This run uses the IHP SG13G2 PDK with a modified .lib file. The gates' delay, capacitance and power values were changed, so the results differ from those of the original IHP SG13G2. The other PDK files (.lef, .gds, wire RC) are unchanged.

===== src/rtl/uart_rx_wb_if.sv =====
// rtl/uart_rx_wb_if.sv - Wishbone classic write link from the UART receiver to its downstream FIFO
interface uart_rx_wb_if;
    logic       cyc;
    logic       stb;
    logic       we;
    logic [7:0] dat;
    logic       ack;

    modport master (output cyc, output stb, output we, output dat, input ack);
    modport slave  (input cyc, input stb, input we, input dat, output ack);
endinterface


===== src/rtl/uart_rx_wb.sv =====
// rtl/uart_rx_wb.sv - UART 8N1 receiver delivering each byte as a Wishbone classic write
// Define UART_RX_PARITY_EN for 8E1 framing with parity checking.
module uart_rx_wb #(
    parameter int CLKS_PER_BIT = 868
) (
    input  logic         clk_i,
    input  logic         rst_i,
    input  logic         uart_rx,
    uart_rx_wb_if.master wb,
    output logic         frame_err,
    output logic         parity_err,
    output logic         overrun
);
    localparam int TW = $clog2(CLKS_PER_BIT);
    localparam logic [TW-1:0] HALF_T = TW'(CLKS_PER_BIT / 2 - 1);
    localparam logic [TW-1:0] FULL_T = TW'(CLKS_PER_BIT - 1);
`ifdef UART_RX_PARITY_EN
    localparam int NBITS = 9;
`else
    localparam int NBITS = 8;
`endif
    localparam logic [3:0] LAST_BIT = 4'(NBITS - 1);

    localparam logic [2:0] S_IDLE   = 3'd0;
    localparam logic [2:0] S_START  = 3'd1;
    localparam logic [2:0] S_DATA   = 3'd2;
    localparam logic [2:0] S_STOP   = 3'd3;
    localparam logic [2:0] S_RESYNC = 3'd4;

    logic             rx_meta;
    logic             rx_s;
    logic [2:0]       state;
    logic [TW-1:0]    timer;
    logic [3:0]       bit_cnt;
    logic [NBITS-1:0] shreg;
    logic             par_bad;
    logic             stop_tick;
    logic             byte_done;

    // Two-entry buffer: the bus slot drives the write cycle, the hold slot absorbs a stall.
    logic       bvalid;
    logic [7:0] dat_q;
    logic       full;
    logic [7:0] hold;
    logic       cyc_q;
    logic       ack_t;
    logic       b_v_n;
    logic [7:0] b_d_n;
    logic       h_v_n;
    logic [7:0] h_d_n;
    logic       ovr_n;

`ifdef UART_RX_PARITY_EN
    logic parity_err_q;
    assign par_bad    = shreg[8] != (^shreg[7:0]);
    assign parity_err = parity_err_q;
`else
    assign par_bad    = 1'b0;
    assign parity_err = 1'b0;
`endif

    assign stop_tick = (state == S_STOP) && (timer == FULL_T);
    assign byte_done = stop_tick && rx_s && !par_bad;

    always_ff @(posedge clk_i) begin
        if (rst_i) begin
            rx_meta   <= 1'b1;
            rx_s      <= 1'b1;
            state     <= S_IDLE;
            timer     <= '0;
            bit_cnt   <= '0;
            shreg     <= '0;
            frame_err <= 1'b0;
`ifdef UART_RX_PARITY_EN
            parity_err_q <= 1'b0;
`endif
        end else begin
            rx_meta   <= uart_rx;
            rx_s      <= rx_meta;
            frame_err <= 1'b0;
`ifdef UART_RX_PARITY_EN
            parity_err_q <= 1'b0;
`endif
            case (state)
                S_IDLE: begin
                    if (!rx_s) begin
                        state <= S_START;
                        timer <= '0;
                    end
                end
                S_START: begin
                    if (timer == HALF_T) begin
                        timer   <= '0;
                        bit_cnt <= '0;
                        state   <= rx_s ? S_IDLE : S_DATA;
                    end else begin
                        timer <= timer + TW'(1);
                    end
                end
                S_DATA: begin
                    if (timer == FULL_T) begin
                        timer <= '0;
                        shreg <= {rx_s, shreg[NBITS-1:1]};
                        if (bit_cnt == LAST_BIT) begin
                            state <= S_STOP;
                        end else begin
                            bit_cnt <= bit_cnt + 4'd1;
                        end
                    end else begin
                        timer <= timer + TW'(1);
                    end
                end
                S_STOP: begin
                    if (timer == FULL_T) begin
                        timer <= '0;
                        if (!rx_s) begin
                            frame_err <= 1'b1;
                            state     <= S_RESYNC;
                        end else begin
`ifdef UART_RX_PARITY_EN
                            parity_err_q <= par_bad;
`endif
                            state <= S_IDLE;
                        end
                    end else begin
                        timer <= timer + TW'(1);
                    end
                end
                S_RESYNC: begin
                    if (rx_s) begin
                        state <= S_IDLE;
                        timer <= '0;
                    end
                end
                default: state <= S_IDLE;
            endcase
        end
    end

    assign ack_t = cyc_q & wb.ack;

    // An ack frees the bus slot before the new byte is placed, so a collision never overruns.
    always_comb begin
        b_v_n = bvalid & ~ack_t;
        b_d_n = dat_q;
        h_v_n = full;
        h_d_n = hold;
        ovr_n = 1'b0;
        if (!b_v_n && h_v_n) begin
            b_v_n = 1'b1;
            b_d_n = h_d_n;
            h_v_n = 1'b0;
        end
        if (byte_done) begin
            if (!b_v_n) begin
                b_v_n = 1'b1;
                b_d_n = shreg[7:0];
            end else if (!h_v_n) begin
                h_v_n = 1'b1;
                h_d_n = shreg[7:0];
            end else begin
                ovr_n = 1'b1;
            end
        end
    end

    always_ff @(posedge clk_i) begin
        if (rst_i) begin
            bvalid  <= 1'b0;
            dat_q   <= 8'h00;
            full    <= 1'b0;
            hold    <= 8'h00;
            cyc_q   <= 1'b0;
            overrun <= 1'b0;
        end else begin
            bvalid  <= b_v_n;
            dat_q   <= b_d_n;
            full    <= h_v_n;
            hold    <= h_d_n;
            cyc_q   <= b_v_n & ~ack_t;
            overrun <= ovr_n;
        end
    end

    assign wb.cyc = cyc_q;
    assign wb.stb = cyc_q;
    assign wb.we  = cyc_q;
    assign wb.dat = dat_q;
endmodule

===== src/flat_wrapper.sv =====
// flat-port wrapper written by rule: the top's interface ports become plain ports
module uart_rx_wb_flat 
#(
    parameter int CLKS_PER_BIT = 868
)
  (clk_i, rst_i, uart_rx, frame_err, parity_err, overrun, wb_cyc, wb_stb, wb_we, wb_dat, wb_ack);
  uart_rx_wb_if wb_i ();
  input  logic clk_i;
  input  logic rst_i;
  input  logic uart_rx;
  output logic frame_err;
  output logic parity_err;
  output logic overrun;
  output wire logic [$bits(wb_i.cyc)-1:0] wb_cyc;
  output wire logic [$bits(wb_i.stb)-1:0] wb_stb;
  output wire logic [$bits(wb_i.we)-1:0] wb_we;
  output wire logic [$bits(wb_i.dat)-1:0] wb_dat;
  input wire logic [$bits(wb_i.ack)-1:0] wb_ack;
  assign wb_cyc = wb_i.cyc;
  assign wb_stb = wb_i.stb;
  assign wb_we = wb_i.we;
  assign wb_dat = wb_i.dat;
  assign wb_i.ack = wb_ack;
  uart_rx_wb #(.CLKS_PER_BIT(CLKS_PER_BIT)) u_core (.clk_i(clk_i), .rst_i(rst_i), .uart_rx(uart_rx), .wb(wb_i), .frame_err(frame_err), .parity_err(parity_err), .overrun(overrun));
endmodule

===== config.mk =====
export PLATFORM = ihp-sg13g2
export DESIGN_NAME = uart_rx_wb_flat
export DESIGN_NICKNAME = d
export VERILOG_FILES = /design/src/rtl/uart_rx_wb_if.sv /design/src/rtl/uart_rx_wb.sv /design/src/flat_wrapper.sv
export SDC_FILE = /design/constraint.sdc
export NUM_CORES = 1
export LEC_CHECK = 0
export BUFFER_PORTS_ARGS = -buffer_cell sg13g2_buf_2
export CAP_MARGIN = 40
export CELL_PAD_IN_SITES_DETAIL_PLACEMENT = 1
export CELL_PAD_IN_SITES_GLOBAL_PLACEMENT = 2
export CORE_ASPECT_RATIO = 0.5
export CORE_MARGIN = 24
export CORE_UTILIZATION = 42
export CTS_BUF_LIST = sg13g2_buf_4
export CTS_CLUSTER_DIAMETER = 40
export CTS_CLUSTER_SIZE = 8
export DETAILED_ROUTE_END_ITERATION = 12
export LIB_FILES = /design/modified/sg13g2_stdcell_typ_1p20V_25C.lib
export PLACE_DENSITY_LB_ADDON = 0.05
export SETUP_SLACK_MARGIN = 0.1
export SLEW_MARGIN = 15
export SYNTH_ARGS = -nofsm -noshare
export SYNTH_HDL_FRONTEND = slang
export SYNTH_SLANG_ARGS = --single-unit

===== constraint.sdc =====
create_clock -name clk_i -period 1.4 [get_ports clk_i]
set_input_delay 0.28 -clock clk_i [delete_from_list [all_inputs] [get_ports clk_i]]
set_output_delay 0.28 -clock clk_i [all_outputs]
set_load 0.03 [all_outputs]

===== ihp-sg13g2_excerpts/config.mk =====
# From ihp-sg13g2/config.mk (excerpt)
# The design's config.mk overrides what is set with ?=.
export DONT_USE_CELLS += \
sg13g2_lgcp_1 \
sg13g2_sighold \
sg13g2_slgcp_1 \
sg13g2_dfrbp_2
export CORE_MARGIN ?= 17.5
export PLACE_DENSITY ?= 0.65
export MIN_ROUTING_LAYER    ?= Metal2
export MAX_ROUTING_LAYER    ?= Metal5

===== ihp-sg13g2_excerpts/tech.lef =====
# From ihp-sg13g2/lef/sg13g2_tech.lef (excerpt)
LAYER Metal2
  TYPE ROUTING ;
  DIRECTION VERTICAL ;
  PITCH 0.48 ;
  WIDTH 0.20 ;
END Metal2
LAYER Metal3
  TYPE ROUTING ;
  DIRECTION HORIZONTAL ;
  PITCH 0.42 ;
  WIDTH 0.20 ;
END Metal3
LAYER Metal4
  TYPE ROUTING ;
  DIRECTION VERTICAL ;
  PITCH 0.48 ;
  WIDTH 0.20 ;
END Metal4
LAYER Metal5
  TYPE ROUTING ;
  DIRECTION HORIZONTAL ;
  PITCH 0.42 ;
  WIDTH 0.20 ;
END Metal5
# From ihp-sg13g2/lef/sg13g2_stdcell.lef (excerpt)
SITE CoreSite
  CLASS CORE ;
  SIZE 0.48 BY 3.78 ;
END CoreSite

===== ihp-sg13g2_excerpts/setRC.tcl =====
# From ihp-sg13g2/setRC.tcl (excerpt)
# kohm/um and pF/um, for estimates until the routed wires are extracted.
set_layer_rc -layer Metal2 -resistance 2.53519E-03 -capacitance 1.69121E-04
set_layer_rc -layer Metal3 -resistance 1.54329E-03 -capacitance 1.82832E-04
set_layer_rc -layer Metal4 -resistance 6.31424E-04 -capacitance 1.66454E-04
set_layer_rc -layer Metal5 -resistance 6.84051E-04 -capacitance 8.57431E-05
set_wire_rc -signal -resistance 2.07259E-03 -capacitance 1.73072E-04
set_wire_rc -clock -resistance 2.48603E-03 -capacitance 1.44812E-04

===== ihp-sg13g2_excerpts/modified/cells.lib =====
/* modified .lib: these are not the original PDK's values */
/* Excerpt of the modified library that the flow read. Cells: for some kinds of gate, the type with
   the most total area after synthesis of the first run. Some cells of the worst setup path after
   layout of the first run are included. Some of that path's arcs have their delay table, with only
   the index points near the path's slews and loads. Of an arc's conditions, only those that set its
   delay on the path are kept. The other tables are samples, cut to their first index points. Other
   cells, attributes and tables are omitted. */
/* /design/modified/sg13g2_stdcell_typ_1p20V_25C.lib (modified) */
library (sg13g2_stdcell_typ_1p20V_25C) {
  delay_model : table_lookup;
  capacitive_load_unit (1,pf);
  leakage_power_unit : "1pW";
  time_unit : "1ns";
  voltage_unit : "1V";
  nom_voltage : 1.2;
  power_lut_template (POWER_7x7ds1) {
    variable_1 : input_transition_time;
    variable_2 : total_output_net_capacitance;
  }
  lu_table_template (TIMING_DELAY_7x7ds1) {
    variable_1 : input_net_transition;
    variable_2 : total_output_net_capacitance;
  }
  power_lut_template (passive_POWER_7x1ds1) {
    variable_1 : input_transition_time;
  }
  cell (sg13g2_a21oi_1) {
    area : 9.072;
    cell_leakage_power : 96.1607;
    pin (Y) {
      direction : "output";
      function : "!((A1*A2)+B1)";
      internal_power () {
        related_pin : "B1";
        rise_power (POWER_7x7ds1) {
          index_1 ("0.0186, 0.0966, 0.174");
          index_2 ("0.001, 0.0234, 0.039");
          values ( \
            "0.00165358, 0.00198351, 0.00195307", \
            "0.00160976, 0.00180001, 0.00183542", \
            "0.00172331, 0.00174356, 0.00178744" \
          );
        }
      }
    }
    pin (A1) {
      direction : "input";
      capacitance : 0.00349615;
      rise_capacitance : 0.00346367;
      fall_capacitance : 0.00352863;
    }
    pin (A2) {
      direction : "input";
      capacitance : 0.00353741;
      rise_capacitance : 0.00359115;
      fall_capacitance : 0.00348367;
    }
    pin (B1) {
      direction : "input";
      capacitance : 0.00333882;
      rise_capacitance : 0.00342061;
      fall_capacitance : 0.00325704;
    }
  }
  cell (sg13g2_a22oi_1) {
    area : 10.8486;
    pin (Y) {
      direction : "output";
      function : "!((A1*A2)+(B1*B2))";
      timing () {
        related_pin : "B1";
        timing_sense : negative_unate;
        timing_type : combinational;
        when : "(A1 * !A2)";
        cell_fall (TIMING_DELAY_7x7ds1) {
          index_1 ("0.0966, 0.174, 0.3294");
          index_2 ("0.001, 0.0234");
          values ( \
            "0.0709306, 0.185055", \
            "0.0880171, 0.219478", \
            "0.111129, 0.275884" \
          );
        }
      }
    }
    pin (A1) {
      direction : "input";
      capacitance : 0.00360019;
      rise_capacitance : 0.00357346;
      fall_capacitance : 0.00362691;
    }
    pin (A2) {
      direction : "input";
      capacitance : 0.003591;
      rise_capacitance : 0.00365059;
      fall_capacitance : 0.00353142;
    }
    pin (B1) {
      direction : "input";
      capacitance : 0.00352393;
      rise_capacitance : 0.00368306;
      fall_capacitance : 0.00336481;
    }
    pin (B2) {
      direction : "input";
      capacitance : 0.00349785;
      rise_capacitance : 0.0035714;
      fall_capacitance : 0.00342432;
    }
  }
  cell (sg13g2_and2_1) {
    area : 9.072;
    cell_leakage_power : 194.03;
    pin (X) {
      direction : "output";
      function : "(A*B)";
    }
    pin (A) {
      direction : "input";
      capacitance : 0.00216118;
      rise_capacitance : 0.00216271;
      fall_capacitance : 0.00215963;
    }
    pin (B) {
      direction : "input";
      capacitance : 0.0021557;
      rise_capacitance : 0.00220107;
      fall_capacitance : 0.00211033;
    }
  }
  cell (sg13g2_and4_2) {
    area : 16.3296;
    pin (X) {
      direction : "output";
      function : "(A*B*C*D)";
      timing () {
        related_pin : "D";
        timing_sense : positive_unate;
        timing_type : combinational;
        cell_rise (TIMING_DELAY_7x7ds1) {
          index_1 ("0.0186, 0.0966, 0.174");
          index_2 ("0.001, 0.0468, 0.078, 0.1296");
          values ( \
            "0.188149, 0.298974, 0.352175, 0.434479", \
            "0.220192, 0.331435, 0.384988, 0.467918", \
            "0.244509, 0.356648, 0.410017, 0.492985" \
          );
        }
      }
    }
    pin (A) {
      direction : "input";
      capacitance : 0.00201762;
      rise_capacitance : 0.00201021;
      fall_capacitance : 0.00202504;
    }
    pin (B) {
      direction : "input";
      capacitance : 0.00211869;
      rise_capacitance : 0.00215196;
      fall_capacitance : 0.00208543;
    }
    pin (C) {
      direction : "input";
      capacitance : 0.00211683;
      rise_capacitance : 0.00215797;
      fall_capacitance : 0.00207569;
    }
    pin (D) {
      direction : "input";
      capacitance : 0.00212254;
      rise_capacitance : 0.00217167;
      fall_capacitance : 0.0020734;
    }
  }
  cell (sg13g2_buf_1) {
    area : 7.2576;
    cell_leakage_power : 95.9758;
    pin (X) {
      direction : "output";
      function : "A";
    }
    pin (A) {
      direction : "input";
      capacitance : 0.00215022;
      rise_capacitance : 0.00217809;
      fall_capacitance : 0.00212235;
    }
  }
  cell (sg13g2_buf_4) {
    area : 14.5152;
    pin (X) {
      direction : "output";
      function : "A";
      timing () {
        related_pin : "A";
        timing_sense : positive_unate;
        timing_type : combinational;
        cell_rise (TIMING_DELAY_7x7ds1) {
          index_1 ("0.0186, 0.0966, 0.174, 0.3294");
          index_2 ("0.001, 0.0936, 0.156");
          values ( \
            "0.0744058, 0.153796, 0.200019", \
            "0.11819, 0.198822, 0.244804", \
            "0.149172, 0.232401, 0.278206", \
            "0.195317, 0.284179, 0.328825" \
          );
        }
      }
    }
    pin (A) {
      direction : "input";
      capacitance : 0.00351704;
      rise_capacitance : 0.00366624;
      fall_capacitance : 0.00336785;
    }
  }
  cell (sg13g2_dfrbpq_1) {
    area : 48.9888;
    cell_leakage_power : 689.197;
    pin (Q) {
      direction : "output";
      function : "IQ";
    }
    pin (CLK) {
      direction : "input";
      capacitance : 0.00240962;
      rise_capacitance : 0.00258333;
      fall_capacitance : 0.00220696;
      internal_power () {
        rise_power (passive_POWER_7x1ds1) {
          index_1 ("0.0186, 0.0966");
          values ( \
            "0.00684902, 0.00660951" \
          );
        }
      }
    }
    pin (D) {
      direction : "input";
      capacitance : 0.00123507;
      rise_capacitance : 0.00122629;
      fall_capacitance : 0.00124386;
    }
    pin (RESET_B) {
      direction : "input";
      capacitance : 0.00442539;
      rise_capacitance : 0.00443403;
      fall_capacitance : 0.00441819;
    }
    ff (IQ,IQN) {
      clear : "RESET_B'";
      clocked_on : "CLK";
      next_state : "D";
    }
  }
  cell (sg13g2_dfrbpq_2) {
    area : 50.8032;
    pin (Q) {
      direction : "output";
      function : "IQ";
      timing () {
        related_pin : "CLK";
        timing_sense : non_unate;
        timing_type : rising_edge;
        cell_fall (TIMING_DELAY_7x7ds1) {
          index_1 ("0.0186, 0.0966, 0.174");
          index_2 ("0.001, 0.0468");
          values ( \
            "0.188479, 0.258961", \
            "0.230941, 0.301342", \
            "0.259547, 0.329942" \
          );
        }
      }
    }
    pin (CLK) {
      direction : "input";
      capacitance : 0.00241778;
      rise_capacitance : 0.00259179;
      fall_capacitance : 0.00221477;
    }
    pin (D) {
      direction : "input";
      capacitance : 0.00123825;
      rise_capacitance : 0.0012296;
      fall_capacitance : 0.00124692;
    }
    pin (RESET_B) {
      direction : "input";
      capacitance : 0.00446373;
      rise_capacitance : 0.00447274;
      fall_capacitance : 0.00445622;
    }
    ff (IQ,IQN) {
      clear : "RESET_B'";
      clocked_on : "CLK";
      next_state : "D";
    }
  }
  cell (sg13g2_inv_1) {
    area : 5.4432;
    cell_leakage_power : 74.9738;
    pin (Y) {
      direction : "output";
      function : "!(A)";
      timing () {
        related_pin : "A";
        timing_sense : negative_unate;
        timing_type : combinational;
        cell_rise (TIMING_DELAY_7x7ds1) {
          index_1 ("0.0186, 0.0966");
          index_2 ("0.001, 0.0234");
          values ( \
            "0.0265285, 0.109517", \
            "0.0513851, 0.164319" \
          );
        }
      }
    }
    pin (A) {
      direction : "input";
      capacitance : 0.00235131;
      rise_capacitance : 0.00239374;
      fall_capacitance : 0.00230888;
    }
  }
  cell (sg13g2_mux2_1) {
    area : 18.144;
    cell_leakage_power : 179.827;
    pin (X) {
      direction : "output";
      function : "(!S*A0)+(S*A1)";
      timing () {
        related_pin : "A0";
        timing_sense : positive_unate;
        timing_type : combinational;
        cell_rise (TIMING_DELAY_7x7ds1) {
          index_1 ("0.0186, 0.0966, 0.174");
          index_2 ("0.001, 0.0234");
          values ( \
            "0.0606548, 0.114873", \
            "0.08792, 0.142394", \
            "0.106474, 0.161633" \
          );
        }
      }
    }
    pin (A0) {
      direction : "input";
      capacitance : 0.00339227;
      rise_capacitance : 0.00344407;
      fall_capacitance : 0.00334046;
    }
    pin (A1) {
      direction : "input";
      capacitance : 0.00351922;
      rise_capacitance : 0.00357082;
      fall_capacitance : 0.00346763;
    }
    pin (S) {
      direction : "input";
      capacitance : 0.00616138;
      rise_capacitance : 0.00621784;
      fall_capacitance : 0.00610492;
    }
  }
  cell (sg13g2_nand2_1) {
    area : 7.2576;
    cell_leakage_power : 76.3709;
    pin (Y) {
      direction : "output";
      function : "!(A*B)";
    }
    pin (A) {
      direction : "input";
      capacitance : 0.00242418;
      rise_capacitance : 0.00245922;
      fall_capacitance : 0.00238914;
    }
    pin (B) {
      direction : "input";
      capacitance : 0.00250162;
      rise_capacitance : 0.00260067;
      fall_capacitance : 0.00240257;
    }
  }
  cell (sg13g2_nand2b_2) {
    area : 14.5152;
    pin (Y) {
      direction : "output";
      function : "!(!A_N*B)";
      timing () {
        related_pin : "A_N";
        timing_sense : positive_unate;
        timing_type : combinational;
        cell_fall (TIMING_DELAY_7x7ds1) {
          index_1 ("0.0186, 0.0966, 0.174");
          index_2 ("0.001, 0.0468");
          values ( \
            "0.0842136, 0.188233", \
            "0.122387, 0.226631", \
            "0.148539, 0.254066" \
          );
        }
      }
    }
    pin (A_N) {
      direction : "input";
      capacitance : 0.00184773;
      rise_capacitance : 0.00187496;
      fall_capacitance : 0.00182052;
    }
    pin (B) {
      direction : "input";
      capacitance : 0.00471715;
      rise_capacitance : 0.00479504;
      fall_capacitance : 0.00463927;
    }
  }
  cell (sg13g2_nor2_1) {
    area : 7.2576;
    cell_leakage_power : 56.388;
    pin (Y) {
      direction : "output";
      function : "!(A+B)";
    }
    pin (A) {
      direction : "input";
      capacitance : 0.003588;
      rise_capacitance : 0.00355437;
      fall_capacitance : 0.00362163;
    }
    pin (B) {
      direction : "input";
      capacitance : 0.00344449;
      rise_capacitance : 0.00353147;
      fall_capacitance : 0.0033575;
    }
  }
  cell (sg13g2_nor4_2) {
    area : 21.7728;
    pin (Y) {
      direction : "output";
      function : "!(A+B+C+D)";
      timing () {
        related_pin : "B";
        timing_sense : negative_unate;
        timing_type : combinational;
        cell_rise (TIMING_DELAY_7x7ds1) {
          index_1 ("0.0186, 0.0966");
          index_2 ("0.001, 0.0468, 0.078");
          values ( \
            "0.11385, 0.407894, 0.605324", \
            "0.140996, 0.436462, 0.634286" \
          );
        }
      }
    }
    pin (A) {
      direction : "input";
      capacitance : 0.00679548;
      rise_capacitance : 0.00671697;
      fall_capacitance : 0.00687397;
    }
    pin (B) {
      direction : "input";
      capacitance : 0.00674625;
      rise_capacitance : 0.00672578;
      fall_capacitance : 0.00676671;
    }
    pin (C) {
      direction : "input";
      capacitance : 0.00669303;
      rise_capacitance : 0.00672618;
      fall_capacitance : 0.00665988;
    }
    pin (D) {
      direction : "input";
      capacitance : 0.00653008;
      rise_capacitance : 0.00674804;
      fall_capacitance : 0.00631213;
    }
  }
  cell (sg13g2_o21ai_1) {
    area : 9.072;
    cell_leakage_power : 98.7792;
    pin (Y) {
      direction : "output";
      function : "!((A1+A2)*B1)";
      timing () {
        related_pin : "A1";
        timing_sense : negative_unate;
        timing_type : combinational;
        cell_rise (TIMING_DELAY_7x7ds1) {
          index_1 ("0.0186, 0.0966");
          index_2 ("0.001, 0.0234");
          values ( \
            "0.0862255, 0.288479", \
            "0.122999, 0.330281" \
          );
        }
      }
      internal_power () {
        related_pin : "B1";
        rise_power (POWER_7x7ds1) {
          index_1 ("0.0186, 0.0966");
          index_2 ("0.001, 0.0234");
          values ( \
            "0.00163983, 0.00213711", \
            "0.00149133, 0.00190857" \
          );
        }
      }
    }
    pin (A1) {
      direction : "input";
      capacitance : 0.00276467;
      rise_capacitance : 0.00284063;
      fall_capacitance : 0.00268871;
    }
    pin (A2) {
      direction : "input";
      capacitance : 0.00273929;
      rise_capacitance : 0.00289258;
      fall_capacitance : 0.002586;
    }
    pin (B1) {
      direction : "input";
      capacitance : 0.0026319;
      rise_capacitance : 0.00270569;
      fall_capacitance : 0.0025581;
    }
  }
  cell (sg13g2_or2_1) {
    area : 9.072;
    cell_leakage_power : 75.8307;
    pin (X) {
      direction : "output";
      function : "(A+B)";
      timing () {
        related_pin : "A";
        timing_sense : positive_unate;
        timing_type : combinational;
        cell_rise (TIMING_DELAY_7x7ds1) {
          index_1 ("0.0186, 0.0966, 0.174");
          index_2 ("0.001, 0.0234, 0.039");
          values ( \
            "0.062567, 0.135799, 0.184009", \
            "0.103819, 0.177631, 0.225901", \
            "0.130422, 0.205199, 0.253423" \
          );
        }
      }
    }
    pin (A) {
      direction : "input";
      capacitance : 0.00286375;
      rise_capacitance : 0.00285279;
      fall_capacitance : 0.0028747;
    }
    pin (B) {
      direction : "input";
      capacitance : 0.00266466;
      rise_capacitance : 0.00272479;
      fall_capacitance : 0.00260451;
    }
  }
  cell (sg13g2_tiehi) {
    area : 7.2576;
    cell_leakage_power : 47.6142;
    pin (L_HI) {
      direction : "output";
      function : "1";
    }
  }
  cell (sg13g2_xor2_1) {
    area : 14.5152;
    cell_leakage_power : 223.629;
    pin (X) {
      direction : "output";
      function : "(A^B)";
      timing () {
        related_pin : "A";
        timing_sense : non_unate;
        timing_type : combinational;
        cell_rise (TIMING_DELAY_7x7ds1) {
          index_1 ("0.0186, 0.0966, 0.174");
          index_2 ("0.001, 0.0234");
          values ( \
            "0.0622498, 0.202107", \
            "0.09258, 0.237193", \
            "0.111141, 0.266728" \
          );
        }
      }
    }
    pin (A) {
      direction : "input";
      capacitance : 0.00482603;
      rise_capacitance : 0.00488347;
      fall_capacitance : 0.00476858;
    }
    pin (B) {
      direction : "input";
      capacitance : 0.00431391;
      rise_capacitance : 0.00438209;
      fall_capacitance : 0.00424574;
    }
  }
}

Results with the modified .lib:
# Word-level counts from Yosys, hierarchy flattened
# Index checks and enable logic that the tools add are counted.
[word_totals]
out_inout_bits = 14
word_cells = 81
regBits = 48
[classes]
n_bitwise = 9
add_sub_neg = 2
muxes = 28
n_reduce_logical = 15
eq_ne = 14
[op_table]
columns = ["op", "count"]
rows = [
  ["$mux 10", 4],
  ["$pmux 10 s4", 1],
  ["$mux 8", 3],
  ["$mux 3", 7],
  ["$pmux 3 s5", 1],
  ["$mux 4", 3],
  ["$add 10x1->10 const B", 1],
  ["$eq 10x10->1 const B", 1],
  ["$eq 10x9->1 const B", 1],
  ["$ne 2x1->1 const B", 4],
  ["$pmux 4 s2", 1],
  ["$mux 1", 7],
  ["$eq 3x2->1 const B", 2],
  ["$ne 2x2->1 const B", 3],
  ["$not 1->1", 6],
  ["$reduce_and 3->1", 2],
  ["$reduce_and 6->1", 1],
  ["$reduce_or 3->1", 2],
  ["$add 4x1->4 const B", 1],
  ["$eq 4x3->1 const B", 1],
  ["$reduce_and 4->1", 1],
  ["$reduce_bool 4->1", 1],
  ["$and 1x1->1", 3],
  ["$eq 3x1->1 const B", 1],
  ["other kinds (8)", 10],
]

# Longest topological paths before layout
# Gate-level depths: netlist of the first run.
[depth]
depth_word = 8
depth_mapped = 7
ltp_nobuf = 5

# Worst setup path before layout of the first run
# OpenSTA, ideal clock, no wires.
[synth_timing]
path_type = "flip-flop to flip-flop"
startpoint = "reg u_core.cyc_q (netlist: u_core.wb.cyc)"
endpoint = "reg u_core.dat_q[0] (netlist: u_core.wb.dat[0])"
setup_ns = 0.145
path_stages_with_launch = 8
synth_period_minus_slack_ns = 1.242
arrival_ns = 1.097
required_time_ns = 1.255
slack_ns = 0.158
path_cell_list = "dfrbpq_1 -> nand2_1 -> and2_1 -> buf_1 -> nor2_1 -> buf_1 -> a22oi_1 -> a21oi_1"
[synth_between]
elab_chain_len = 8
word_cells_on_any_way = 9
[synth_lines]
columns = ["element", "line", "text"]
rows = [
  ["start: declaration", "uart_rx_wb.sv:45", "logic cyc_q;"],
  ["start signal: assignment", "uart_rx_wb.sv:180", "cyc_q <= b_v_n & ~ack_t;"],
  ["$and 1x1->1 *", "uart_rx_wb.sv:140", "assign ack_t = cyc_q & wb.ack;"],
  ["$not 1->1 *", "uart_rx_wb.sv:144", "b_v_n = bvalid & ~ack_t;"],
  ["$and 1x1->1 *", "uart_rx_wb.sv:144", ""],
  ["$logic_not 1->1", "uart_rx_wb.sv:149", "if (!b_v_n && h_v_n) begin"],
  ["$logic_and 1x1->1", "uart_rx_wb.sv:149", ""],
  ["$mux 8 / $mux 1 (equally long branches)", "uart_rx_wb.sv:149", ""],
  ["$mux 8", "uart_rx_wb.sv:155", "if (!b_v_n) begin"],
  ["$mux 8 *", "uart_rx_wb.sv:154", "if (byte_done) begin"],
  ["end signal: assignment", "uart_rx_wb.sv:177", "dat_q <= b_d_n;"],
  ["end: declaration", "uart_rx_wb.sv:42", "logic [7:0] dat_q;"],
]
# Every way passes the cells marked *; elsewhere a longest branch is shown, timed or not.
# A chain may end at the register's enable or synchronous reset.

# Final worst setup path of the first run
[layout_timing]
startpoint = "reg u_core.timer[3]"
endpoint = "reg u_core.dat_q[7] (netlist: u_core.wb.dat[7])"
[layout_between]
elab_chain_len = 4
[layout_lines]
columns = ["element", "line", "text"]
rows = [
  ["start: declaration", "uart_rx_wb.sv:33", "logic [TW-1:0] timer;"],
  ["start signal: assignment", "uart_rx_wb.sv:97", "timer <= timer + TW'(1);"],
  ["start signal: assignment", "uart_rx_wb.sv:110", "timer <= timer + TW'(1);"],
  ["start signal: assignment", "uart_rx_wb.sv:126", "timer <= timer + TW'(1);"],
  ["$eq 10x10->1", "uart_rx_wb.sv:62", "assign stop_tick = (state == S_STOP) && (timer == FULL_T);"],
  ["$logic_and 1x1->1", "uart_rx_wb.sv:62", ""],
  ["$logic_and 1x1->1", "uart_rx_wb.sv:63", "assign byte_done = stop_tick && rx_s && !par_bad;"],
  ["$mux 8", "uart_rx_wb.sv:154", ""],
]
# No other way between the ends.

# Cells and area after synthesis of the first run, for the excerpt's cell types
[synth_cells_by_type]
columns = ["cell_type", "count", "total_area_um2"]
rows = [
  ["dfrbpq_1", 48, 2351.5],
  ["a21oi_1", 36, 326.6],
  ["o21ai_1", 23, 208.7],
  ["nand2_1", 27, 196.0],
  ["a22oi_1", 12, 130.2],
  ["buf_1", 14, 101.6],
  ["nor2_1", 14, 101.6],
  ["and2_1", 10, 90.7],
  ["xor2_1", 5, 72.6],
  ["nor4_2", 2, 43.5],
  ["inv_1", 7, 38.1],
  ["buf_4", 2, 29.0],
  ["nand2b_2", 2, 29.0],
  ["or2_1", 3, 27.2],
  ["mux2_1", 1, 18.1],
  ["tiehi", 1, 7.3],
  ["types not in the excerpt (20)", 75, 881.8],
  ["all cells", 282, 4653.5],
]

# Slew, load and delay along the final worst setup path of the first run
# Loads are pin plus wire capacitance. Wire resistance can move a delay away from a plain table lookup.
[layout_path_start]
path_type = "flip-flop to flip-flop"
launch_clk_at_ns = 0.2489
[layout_arcs]
columns = ["cell_type", "arc", "edges", "wire_delay_in_ns", "in_slew_ns", "fanout", "load_pF", "arc_delay_ns", "t_out_ns"]
rows = [
  ["dfrbpq_2", "CLK->Q", "rise->fall", 0.0000, 0.0477, 2, 0.0116, 0.2206, 0.4695],
  ["nand2b_2", "A_N->Y", "fall->fall", 0.0002, 0.0353, 2, 0.0126, 0.1187, 0.5883],
  ["nor4_2", "B->Y", "fall->rise", 0.0001, 0.0541, 1, 0.0065, 0.1615, 0.7499],
  ["buf_4", "A->X", "rise->rise", 0.0001, 0.1269, 7, 0.0362, 0.1611, 0.9111],
  ["and4_2", "D->X", "rise->rise", 0.0005, 0.0570, 8, 0.0475, 0.3155, 1.2271],
  ["a22oi_1", "B1->Y", "rise->fall", 0.0009, 0.1409, 1, 0.0078, 0.1183, 1.3463],
  ["a21oi_1", "A1->Y", "fall->rise", 0.0001, 0.0874, 1, 0.0027, 0.0874, 1.4338],
]
[layout_capture]
arrival_ns = 1.4338
required_time_ns = 1.5052
slack_ns = 0.0714

Results with the modified .lib:
==> summary.md, run 1 <==
| Metric | Value |
|---|---|
| Status | `complete, no violations` |
| WL/cell | `24.3 um` |
| Synth Area per Inst | `16.5 um^2` |
| CP peak stage delay | `0.32 ns` |
| Most frequent cell after synthesis | `dfrbpq_1` |
| Vias/cell | `5.80` |
| CTS Buffer Depth | `2` |
| CORE AREA | `10700 um^2` |
| Worst Hold Class | `primary input to register` |
| Sink Count | `48` |
| Pins over their fanout limit | `0` |
| Fraction of the cycle the final worst path needs | `0.949` |
| H-tree depth | `3` |
| Die width | `197 um` |
| Worst setup path class | `register to register` |
| Clk pwr share | `0.271` |
| Cells along the critical path | `nand2b_2, nor4_2, buf_4, and4_2, a22oi_1, a21oi_1` |
| CTS Buf Count | `9` |
| I/O Pins | `18` |
| Maximum vdd drop | `0.00246 V` |
| Global-route wire length before repair | `14400 um` |
| Post-CTS Hold Buffers | `0` |
| Fin crit period | `1.33 ns` |
| DRC Markers | `0` |
| P_sw | `0.350 mW` |
| Arr. time, crit path | `1.43 ns` |
| Slew Limit Fails | `0` |
| 1st-iter DRT viols | `92` |
| Crit path max fanout | `8` |
| ANT cells | `0` |
| Post-Synthesis Cells | `282` |
| Compound-Gate Fraction of Synth Area | `0.152` |
| Dominant cell type by area after synthesis | `dfrbpq_1` |
| Flops & latches, synth | `48` |
| Synthesized area | `4650 um^2` |
| Yosys warning total | `1` |
| Setup Viol. Count Final | `0` |
| Seq/Total Area, Yosys | `0.505` |
| Drt pass-1 iters | `4` |
| Initial antenna violation count | `0` |
| Std cell rows | `19` |
| Hold_ws | `0.217 ns` |
| RSZ-0062 raised after global routing | `true` |
| Power per Cell Area | `297 nW/um^2` |
| Pleak | `263 nW` |
| Worst Setup End Kind | `register` |
| Combinational share of power | `0.041` |
| Max-cap viol count | `0` |
| Placed cells | `352` |
| Routability congestion estimate | `0.486` |
| Relative slew margins | `0.906` |
| Non-Filler Instances | `376` |
| TAP cells | `0` |
| Port Buffers | `16` |
| Root buffer cell | `buf_4` |
| Pin count of the biggest net entering global routing | `9` |
| Die area | `24100 um^2` |
| Number of antenna-violating nets in the routed design | `0` |
| Commonest cells post-synth | `48 x dfrbpq_1, 36 x a21oi_1, 27 x nand2_1` |
| DRT Wirelength | `9120 um` |
| Critical path launch point type | `register` |
| Top cell type's share of synthesized area | `0.505` |
| Skew-Pair Late Insertion Delay | `0.25 ns` |
| CTS tree | `built` |
| Top cells by area in the synthesized netlist | `dfrbpq_1 51%, a21oi_1 7.0%, o21ai_1 4.5%` |
| Synthesis-to-layout area growth | `21.4%` |
| CP max-delay cell | `and4_2` |
| Largest family of logic cells by synthesized area | `simple AND/OR/NAND/NOR gates` |
| Simple-Gate Fraction of Synth Area | `0.250` |
| P_int | `1.33 mW` |
| Global Route Usage Sum | `0.0510` |
| Vias | `2181` |
| Post-DP HPWL | `6550 um` |
| Gr ovfl total | `0` |
| Clk_skew | `0.00797 ns` |
| XOR/XNOR Fraction of Synth Area | `0.0250` |
| Tot Pwr | `1.68 mW` |
| Worst Tran Pin Value | `0.237 ns` |
| Multiplexer share of the synthesized area | `0.00390` |
| Library cells used by synthesis | `36` |
| Critical path required time | `1.51 ns` |
| Fmax | `0.753 GHz` |
| CP Buf/Inv Count | `1` |
| Top FF cell, synth | `dfrbpq_1` |
| Switch share | `0.209` |
| Clock-pin slew on the worst setup and hold paths | `0.05 ns` |
| Share of cells above drive strength 1 | `0.242` |
| Final net count | `382` |
| Number of global-route vias before repair | `2346` |
| Part of the power in registers | `0.687` |
| Starting density of the core | `0.435` |
| Final hold vios | `0` |
| Crit-path leading delay family | `simple AND/OR/NAND/NOR gates` |
| Die H | `122 um` |
-- stage by stage --
stage	area [um^2]	setup TNS (ns)	utilization	worst slack (ns)
floorplan	5000	0	-	0.158
global placement	5130	0	0.480	0.0425
detailed placement	5130	0	0.480	0.00890
CTS	5330	0	0.498	0.0916
global route	5650	-0.0354	0.529	-0.0267
finish	5650	0	0.529	0.0714
-- power by group through the flow --
stage	clock (mW)	sequential, mW	combinational, mW
floorplan	0	1.16	0.0457
global placement	0	1.17	0.0586
detailed placement	0	1.17	0.0596
CTS	0.472	1.15	0.0610
global route	0.530	1.15	0.0789
finish	0.455	1.15	0.0691
-- flip-flops by register name, summed over array words and instances, names as in the netlist, 3 cells and up --
| name | flops |
|---|---|
| u_core.bit_cnt | 4 |
| u_core.state | 3 |
| u_core.shreg | 8 |
| u_core.timer | 10 |
| u_core.hold | 8 |
| u_core.wb.dat | 8 |
-- placed cells by master (no fill, tap or decap), types with 6 or more instances in the layout --
cell type / count
a22oi_1: 12
dfrbpq_2: 9
a21oi_2: 8
tiehi: 48
buf_8: 7
a21oi_1: 29
buf_2: 20
nand2_1: 16
dfrbpq_1: 39
and2_1: 9
nor2_1: 10
o21ai_1: 23
nand3_1: 17
buf_1: 28
nand3b_1: 10
nor2_2: 6
nand2_2: 13
buf_4: 14
inv_1: 7
-- layer usage --
layer | track usage | up-vias | wire length (um)
Metal2 | 0.125 | 1003 | 5220
Metal5 | 0 | - | 0
Metal3 | 0.0832 | 5 | 3860
Metal4 | 0 | 0 | 31
Metal1 | - | 1173 | -
-- final timing paths --
path                                startpoint                           to  slack, ns  depth (start not counted)
setup / recovery  u_core.timer[3]$_SDFFE_PP0P_  u_core.wb.dat[7]$_SDFF_PP0_       0.07                          6
hold / removal                          wb_ack     u_core.wb.cyc$_SDFF_PP0_       0.22                          2
setup reg to reg  u_core.timer[3]$_SDFFE_PP0P_  u_core.wb.dat[7]$_SDFF_PP0_       0.07                          6
hold reg to reg      u_core.rx_meta$_SDFF_PP1_       u_core.rx_s$_SDFF_PP1_       0.34                          1
-- worst reg2reg max path, stage by stage, from the launching register on --
cell and delay (ns):
dfrbpq_2 0.22, nand2b_2 0.12, nor4_2 0.16, buf_4 0.16
and4_2 0.32, a22oi_1 0.12, a21oi_1 0.09
-- layout make-up --
cell class,instances,area (um^2)
Clock buffer,9,131
Tie cell,49,356
Timing Repair Buffer,60,622
Inverter,7,38.1
Sequential cell,48,2370
Fill cell,740,5030
Multi-Input combinational cell,203,2140
-- repair_timing --
| item | CTS | global route |
|---|---|---|
| setup buffers | 5 | 10 |
| cloned | 0 | 0 |
| setup endpoints to repair | 31 | 43 |
| gates resized for setup | 8 | 45 |
| pin swaps | 5 | 34 |
-- cells by family (layout without fill, tap and decap cells) --
| group | after synthesis | count (layout) |
|---|---|---|
| multiplexers | 1 | 1 |
| other | 2 | 49 |
| XOR/XNOR | 8 | 8 |
| buffers and inverters | 29 | 76 |
| flip-flops | 48 | 48 |
| AO/OA/AOI/OAI | 74 | 74 |
| AND/OR/NAND/NOR | 120 | 120 |
(Power assumes the default switching activity.)
==> run 2: changes to the inputs <==
RECOVER_POWER = 100   (was default)
SKIP_LAST_GASP = 1   (was default)
Results with the modified .lib:
==> summary.md, run 2 (same netlist as run 1, synthesis figures left out) <==
| Metric | Value |
|---|---|
| Status | `complete, no violations (unchanged)` |
| CTS Buffer Depth | `2 (unchanged)` |
| Placed cells | `352 (unchanged)` |
| 1st-iter DRT viols | `98 (was 92)` |
| Starting density of the core | `0.435 (unchanged)` |
| RSZ-0062 raised after global routing | `true (unchanged)` |
| Routability congestion estimate | `0.486 (unchanged)` |
| Switch share | `0.207 (was 0.209)` |
| Relative slew margins | `0.913 (was 0.906)` |
| CTS Buf Count | `9 (unchanged)` |
| Die area | `24100 um^2 (unchanged)` |
| Critical path launch point type | `register (unchanged)` |
| Setup Viol. Count Final | `0 (unchanged)` |
| Vias | `2162 (was 2181)` |
| Pins over their fanout limit | `0 (unchanged)` |
| Arr. time, crit path | `1.43 ns (about the same)` |
| Final net count | `382 (unchanged)` |
| Share of cells above drive strength 1 | `0.194 (was 0.242)` |
| CTS tree | `built (unchanged)` |
| Fmax | `0.755 GHz (was 0.753 GHz)` |
| Skew-Pair Late Insertion Delay | `0.25 ns (about the same)` |
| Worst Setup End Kind | `register (unchanged)` |
| ANT cells | `0 (unchanged)` |
| Multi-input gate area | `2120 um^2 (was 2140 um^2)` |
| Die width | `197 um (unchanged)` |
| Initial antenna violation count | `0 (unchanged)` |
| Global-route wire length before repair | `14400 um (unchanged)` |
| Maximum vdd drop | `0.00247 V (was 0.00246 V)` |
| H-tree depth | `3 (unchanged)` |
| Drt pass-1 iters | `4 (unchanged)` |
| Post-DP HPWL | `6550 um (unchanged)` |
| Gr ovfl total | `0 (unchanged)` |
| Fraction of the cycle the final worst path needs | `0.946 (was 0.949)` |
| Final hold vios | `0 (unchanged)` |
| Clock-pin slew on the worst setup and hold paths | `0.05 ns (about the same)` |
| Crit path max fanout | `8 (unchanged)` |
| Power per Cell Area | `299 nW/um^2 (was 297 nW/um^2)` |
| Highest-count cells in the layout ignoring fill and taps | `48 x tiehi, 41 x buf_1, 39 x dfrbpq_1, 30 x a21oi_1, 23 x o21ai_1 (was 48 x tiehi, 39 x dfrbpq_1, 29 x a21oi_1, 28 x buf_1, 23 x o21ai_1)` |
| Clk pwr share | `0.270 (was 0.271)` |
| Worst Tran Pin Value | `0.218 ns (was 0.237 ns)` |
| Hold wc startpoint | `wb_ack (unchanged)` |
| P_int | `1.33 mW (about the same)` |
| Number of global-route vias before repair | `2346 (unchanged)` |
| Worst setup path class | `register to register (unchanged)` |
| Number of antenna-violating nets in the routed design | `0 (unchanged)` |
| Port Buffers | `16 (unchanged)` |
| Max-cap viol count | `0 (unchanged)` |
| Clk_skew | `0.00828 ns (was 0.00797 ns)` |
| Max FFs per register | `10 (unchanged)` |
| Fin crit period | `1.32 ns (was 1.33 ns)` |
| Std cell rows | `19 (unchanged)` |
| TAP cells | `0 (unchanged)` |
| Fin area | `5600 um^2 (was 5650 um^2)` |
| Largest Register | `u_core.timer (unchanged)` |
| DRT Wirelength | `9040 um (was 9120 um)` |
| DRC Markers | `0 (unchanged)` |
| Slew Limit Fails | `0 (unchanged)` |
| Synthesis-to-layout area growth | `20.4% (was 21.4%)` |
| Fin Setup TNS | `0 ns (unchanged)` |
| Sink Count | `48 (unchanged)` |
| Non-Filler Instances | `376 (unchanged)` |
| Dpl cell area | `5130 um^2 (unchanged)` |
| Part of the power in registers | `0.689 (was 0.687)` |
| Global Route Usage Sum | `0.0510 (unchanged)` |
| I/O Pins | `18 (unchanged)` |
| Register area | `2370 um^2 (unchanged)` |
| Vias/cell | `5.75 (was 5.80)` |
| R2r startpoint | `u_core.timer[3]$_SDFFE_PP0P_ (unchanged)` |
| Worst Setup SP | `u_core.timer[3]$_SDFFE_PP0P_ (unchanged)` |
| Commonest non-fill, non-tap cell in the layout | `tiehi (unchanged)` |
| Pin count of the biggest net entering global routing | `9 (unchanged)` |
| CORE AREA | `10700 um^2 (unchanged)` |
| Pleak | `263 nW (about the same)` |
| Die H | `122 um (unchanged)` |
| Root buffer cell | `buf_4 (unchanged)` |
| Worst Hold Class | `primary input to register (unchanged)` |
| WL/cell | `24.0 um (was 24.3 um)` |
| P_sw | `0.347 mW (was 0.350 mW)` |
| Critical path required time | `1.50 ns (was 1.51 ns)` |
| Fill cells | `747 (was 740)` |
| Combinational share of power | `0.041 (about the same)` |
| Post-CTS Hold Buffers | `0 (unchanged)` |
==> run 2: path summary, 6_finish.rpt <==
kind | endpoint | slack (ns) | cells after the start
worst max-delay path | u_core.wb.dat[7]$_SDFF_PP0_ | 0.08 | 6
worst min register to register | u_core.rx_s$_SDFF_PP1_ | 0.34 | 1
worst max register to register | u_core.wb.dat[7]$_SDFF_PP0_ | 0.08 | 6
worst min-delay path | u_core.wb.cyc$_SDFF_PP0_ | 0.22 | 2
==> run 2: area by class of cell <==
cell class,count,area share
Clock buffer,9,0.0233
Inverter,7,0.00680
Multi-Input combinational cell,203,0.378
Sequential cell,48,0.423
Tie cell,49,0.0635
Timing Repair Buffer,60,0.106
==> run 2: per-layer routing <==
layer   vias to the layer above  GRT usage  routed length (um)
Metal5                        -          0                   0
Metal4                        0          0                  69
Metal3                       11     0.0832                3840
Metal2                      979      0.125                5130
Metal1                     1172          -                   -
==> run 2: power groups by stage <==
stage               clock network [mW]  registers, mW  logic (mW)
finish                           0.452           1.15      0.0679
global route                     0.530           1.15      0.0779
CTS                              0.472           1.15      0.0610
detailed placement                   0           1.17      0.0596
global placement                     0           1.17      0.0586
floorplan                            0           1.16      0.0457
==> run 2: repair_timing <==
action | CTS | global route
pin swaps | 5 | 32
setup buffers | 5 | 10
setup endpoints to repair | 31 | 43
resized for setup | 8 | 40
==> run 2: through the flow <==
stage	util	setup slack, ns	total power [mW]	hold slack, ns
3_3_place_gp	0.480	0.0425	1.23	0.325
3_5_place_dp	0.480	0.00890	1.23	0.319
6_report	0.524	0.0758	1.67	0.219
2_1_floorplan	-	0.158	1.21	0.303
5_1_grt	0.524	-0.0250	1.76	0.192
4_1_cts	0.498	0.0916	1.68	0.207
==> run 2: worst max-delay path, cell delays in order, from the launching register on <==
cell,delay (ns)
dfrbpq_2,0.22
nand2b_2,0.12
nor4_2,0.16
buf_4,0.16
and4_2,0.31
a22oi_1,0.12
a21oi_1,0.09
==> run 3: changes to the inputs <==
RECOVER_POWER = 25   (was 100)
Results with the modified .lib:
==> summary.md, run 3 (same netlist as run 1, synthesis figures left out) <==
| Metric | Value |
|---|---|
| Pins over their fanout limit | `0 (unchanged)` |
| Max-cap viol count | `0 (unchanged)` |
| Port Buffers | `16 (unchanged)` |
| Die H | `122 um (unchanged)` |
| Critical path launch point type | `register (unchanged)` |
| Clock-pin slew on the worst setup and hold paths | `0.05 ns (about the same)` |
| Worst Hold Class | `primary input to register (unchanged)` |
| Maximum vdd drop | `0.00247 V (unchanged)` |
| Post-DP HPWL | `6550 um (unchanged)` |
| Worst hold stages | `2 (unchanged)` |
| Register area | `2370 um^2 (unchanged)` |
| CTS Buf Count | `9 (unchanged)` |
| Number of global-route vias before repair | `2346 (unchanged)` |
| Status | `complete, no violations (unchanged)` |
| Vias/cell | `5.75 (about the same)` |
| Commonest non-fill, non-tap cell in the layout | `tiehi (unchanged)` |
| Skew-Pair Late Insertion Delay | `0.25 ns (about the same)` |
| Highest-count cells in the layout ignoring fill and taps | `48 x tiehi, 40 x buf_1, 39 x dfrbpq_1, 30 x a21oi_1, 23 x o21ai_1 (was 48 x tiehi, 41 x buf_1, 39 x dfrbpq_1, 30 x a21oi_1, 23 x o21ai_1)` |
| Die area | `24100 um^2 (unchanged)` |
| Initial antenna violation count | `0 (unchanged)` |
| Fraction of the cycle the final worst path needs | `0.946 (about the same)` |
| R2R setup slack | `0.08 ns (about the same)` |
| CTS tree | `built (unchanged)` |
| Die width | `197 um (unchanged)` |
| Gr ovfl total | `0 (unchanged)` |
| Worst Setup End Kind | `register (unchanged)` |
| Routed length on Metal3 | `3840 um (about the same)` |
| DRT Wirelength | `9040 um (about the same)` |
| Fin util | `0.524 (about the same)` |
| Vias | `2161 (was 2162)` |
| Synthesis-to-layout area growth | `20.4% (about the same)` |
| WL/cell | `24.0 um (about the same)` |
| Pin count of the biggest net entering global routing | `9 (unchanged)` |
| Non-Filler Instances | `376 (unchanged)` |
| CP max-delay cell | `and4_2 (unchanged)` |
| Arr. time, crit path | `1.43 ns (about the same)` |
| Placed cells | `352 (unchanged)` |
| Max FFs per register | `10 (unchanged)` |
| Pleak | `263 nW (about the same)` |
| Worst Tran Pin Value | `0.218 ns (unchanged)` |
| RSZ-0062 raised after global routing | `true (unchanged)` |
| Largest Register | `u_core.timer (unchanged)` |
| ANT cells | `0 (unchanged)` |
| Cells along the critical path | `nand2b_2, nor4_2, buf_4, and4_2, a22oi_1, a21oi_1 (unchanged)` |
| Post-CTS Hold Buffers | `0 (unchanged)` |
| Slew Limit Fails | `0 (unchanged)` |
| Std cell rows | `19 (unchanged)` |
| Relative slew margins | `0.913 (unchanged)` |
| Final net count | `382 (unchanged)` |
| Critical path required time | `1.50 ns (about the same)` |
| Number of antenna-violating nets in the routed design | `0 (unchanged)` |
| CORE AREA | `10700 um^2 (unchanged)` |
| Sink Count | `48 (unchanged)` |
| TAP cells | `0 (unchanged)` |
| Global Route Usage Sum | `0.0510 (unchanged)` |
| 1st-iter DRT viols | `98 (unchanged)` |
| CTS Buffer Depth | `2 (unchanged)` |
| Fill cells | `746 (was 747)` |
| Worst setup path class | `register to register (unchanged)` |
| Starting density of the core | `0.435 (unchanged)` |
| Root buffer cell | `buf_4 (unchanged)` |
| Share of cells above drive strength 1 | `0.199 (was 0.194)` |
| Global-route wire length before repair | `14400 um (unchanged)` |
| Fin crit period | `1.32 ns (about the same)` |
| Routability congestion estimate | `0.486 (unchanged)` |
| Top sig layer | `Metal4 (unchanged)` |
| DR WL Metal4 | `69 um (unchanged)` |
| Register-to-Register Path Depth | `6 (unchanged)` |
| CP peak stage delay | `0.31 ns (about the same)` |
| Power per Cell Area | `298 nW/um^2 (was 299 nW/um^2)` |
| Setup Viol. Count Final | `0 (unchanged)` |
| H-tree depth | `3 (unchanged)` |
| Drt pass-1 iters | `4 (unchanged)` |
| Multi-input gate area | `2120 um^2 (unchanged)` |
| Clk_skew | `0.00828 ns (unchanged)` |
| DRC Markers | `0 (unchanged)` |
| I/O Pins | `18 (unchanged)` |
| Fmax | `0.755 GHz (about the same)` |
| Metal2 wire length | `5130 um (unchanged)` |
| Crit path max fanout | `8 (unchanged)` |
| Final hold vios | `0 (unchanged)` |
-- run 3: cell count changes in the layout (fill, tap and decap cells not counted) --
cell and change:
and3_2 +1, buf_2 +1, and3_1 -1, buf_1 -1
-- run 3: through the flow --
step / TNS (ns) / cell area, um^2 / hold WS, ns / power, mW / setup slack [ns]
global placement: 0 / 5130 / 0.325 / 1.23 / 0.0425
detailed placement: 0 / 5130 / 0.319 / 1.23 / 0.00890
finish: 0 / 5600 / 0.219 / 1.67 / 0.0757
CTS: 0 / 5330 / 0.207 / 1.68 / 0.0916
global route: -0.0304 / 5600 / 0.192 / 1.76 / -0.0250
floorplan: 0 / 5000 / 0.303 / 1.21 / 0.158
-- run 3: critical path, delay by kind of cell (launching register included) --
| family | cells | cell delay, ns |
|---|---|---|
| AOI/OAI and AO/OA | 2 | 0.21 |
| buffers and inverters | 1 | 0.16 |
| DFF | 1 | 0.22 |
| and+or+nand+nor | 3 | 0.59 |
-- run 3: worst paths after layout --
path | to | startpoint
setup / recovery | u_core.wb.dat[7]$_SDFF_PP0_ | u_core.timer[3]$_SDFFE_PP0P_
hold / removal | u_core.wb.cyc$_SDFF_PP0_ | wb_ack
setup reg to reg | u_core.wb.dat[7]$_SDFF_PP0_ | u_core.timer[3]$_SDFFE_PP0P_
hold reg to reg | u_core.rx_s$_SDFF_PP1_ | u_core.rx_meta$_SDFF_PP1_
-- run 3: cell type report --
class                   count  area share
multi-input cells         203       0.378
tie cells                  49      0.0635
inverters                   7     0.00680
flip-flops and latches     48       0.422
repair buffers             60       0.106
clock buffers               9      0.0233
-- run 3: what timing repair did --
item	CTS	global route
setup endpoints to repair	31	43
resized for setup	8	40
setup buffers	5	10
pin swaps	5	32
-- run 3: metal layers --
metal   vias to the layer above  GRT usage
Metal1                     1172          -
Metal2                      978      0.125
Metal3                       11     0.0832
Metal4                        0          0
Metal5                        -          0
-- run 3: where the power goes --
group          total (mW)  internal, mW  switching (mW)
combinational      0.0679        0.0152          0.0527
clock               0.452         0.163           0.289
sequential           1.15          1.15         0.00472
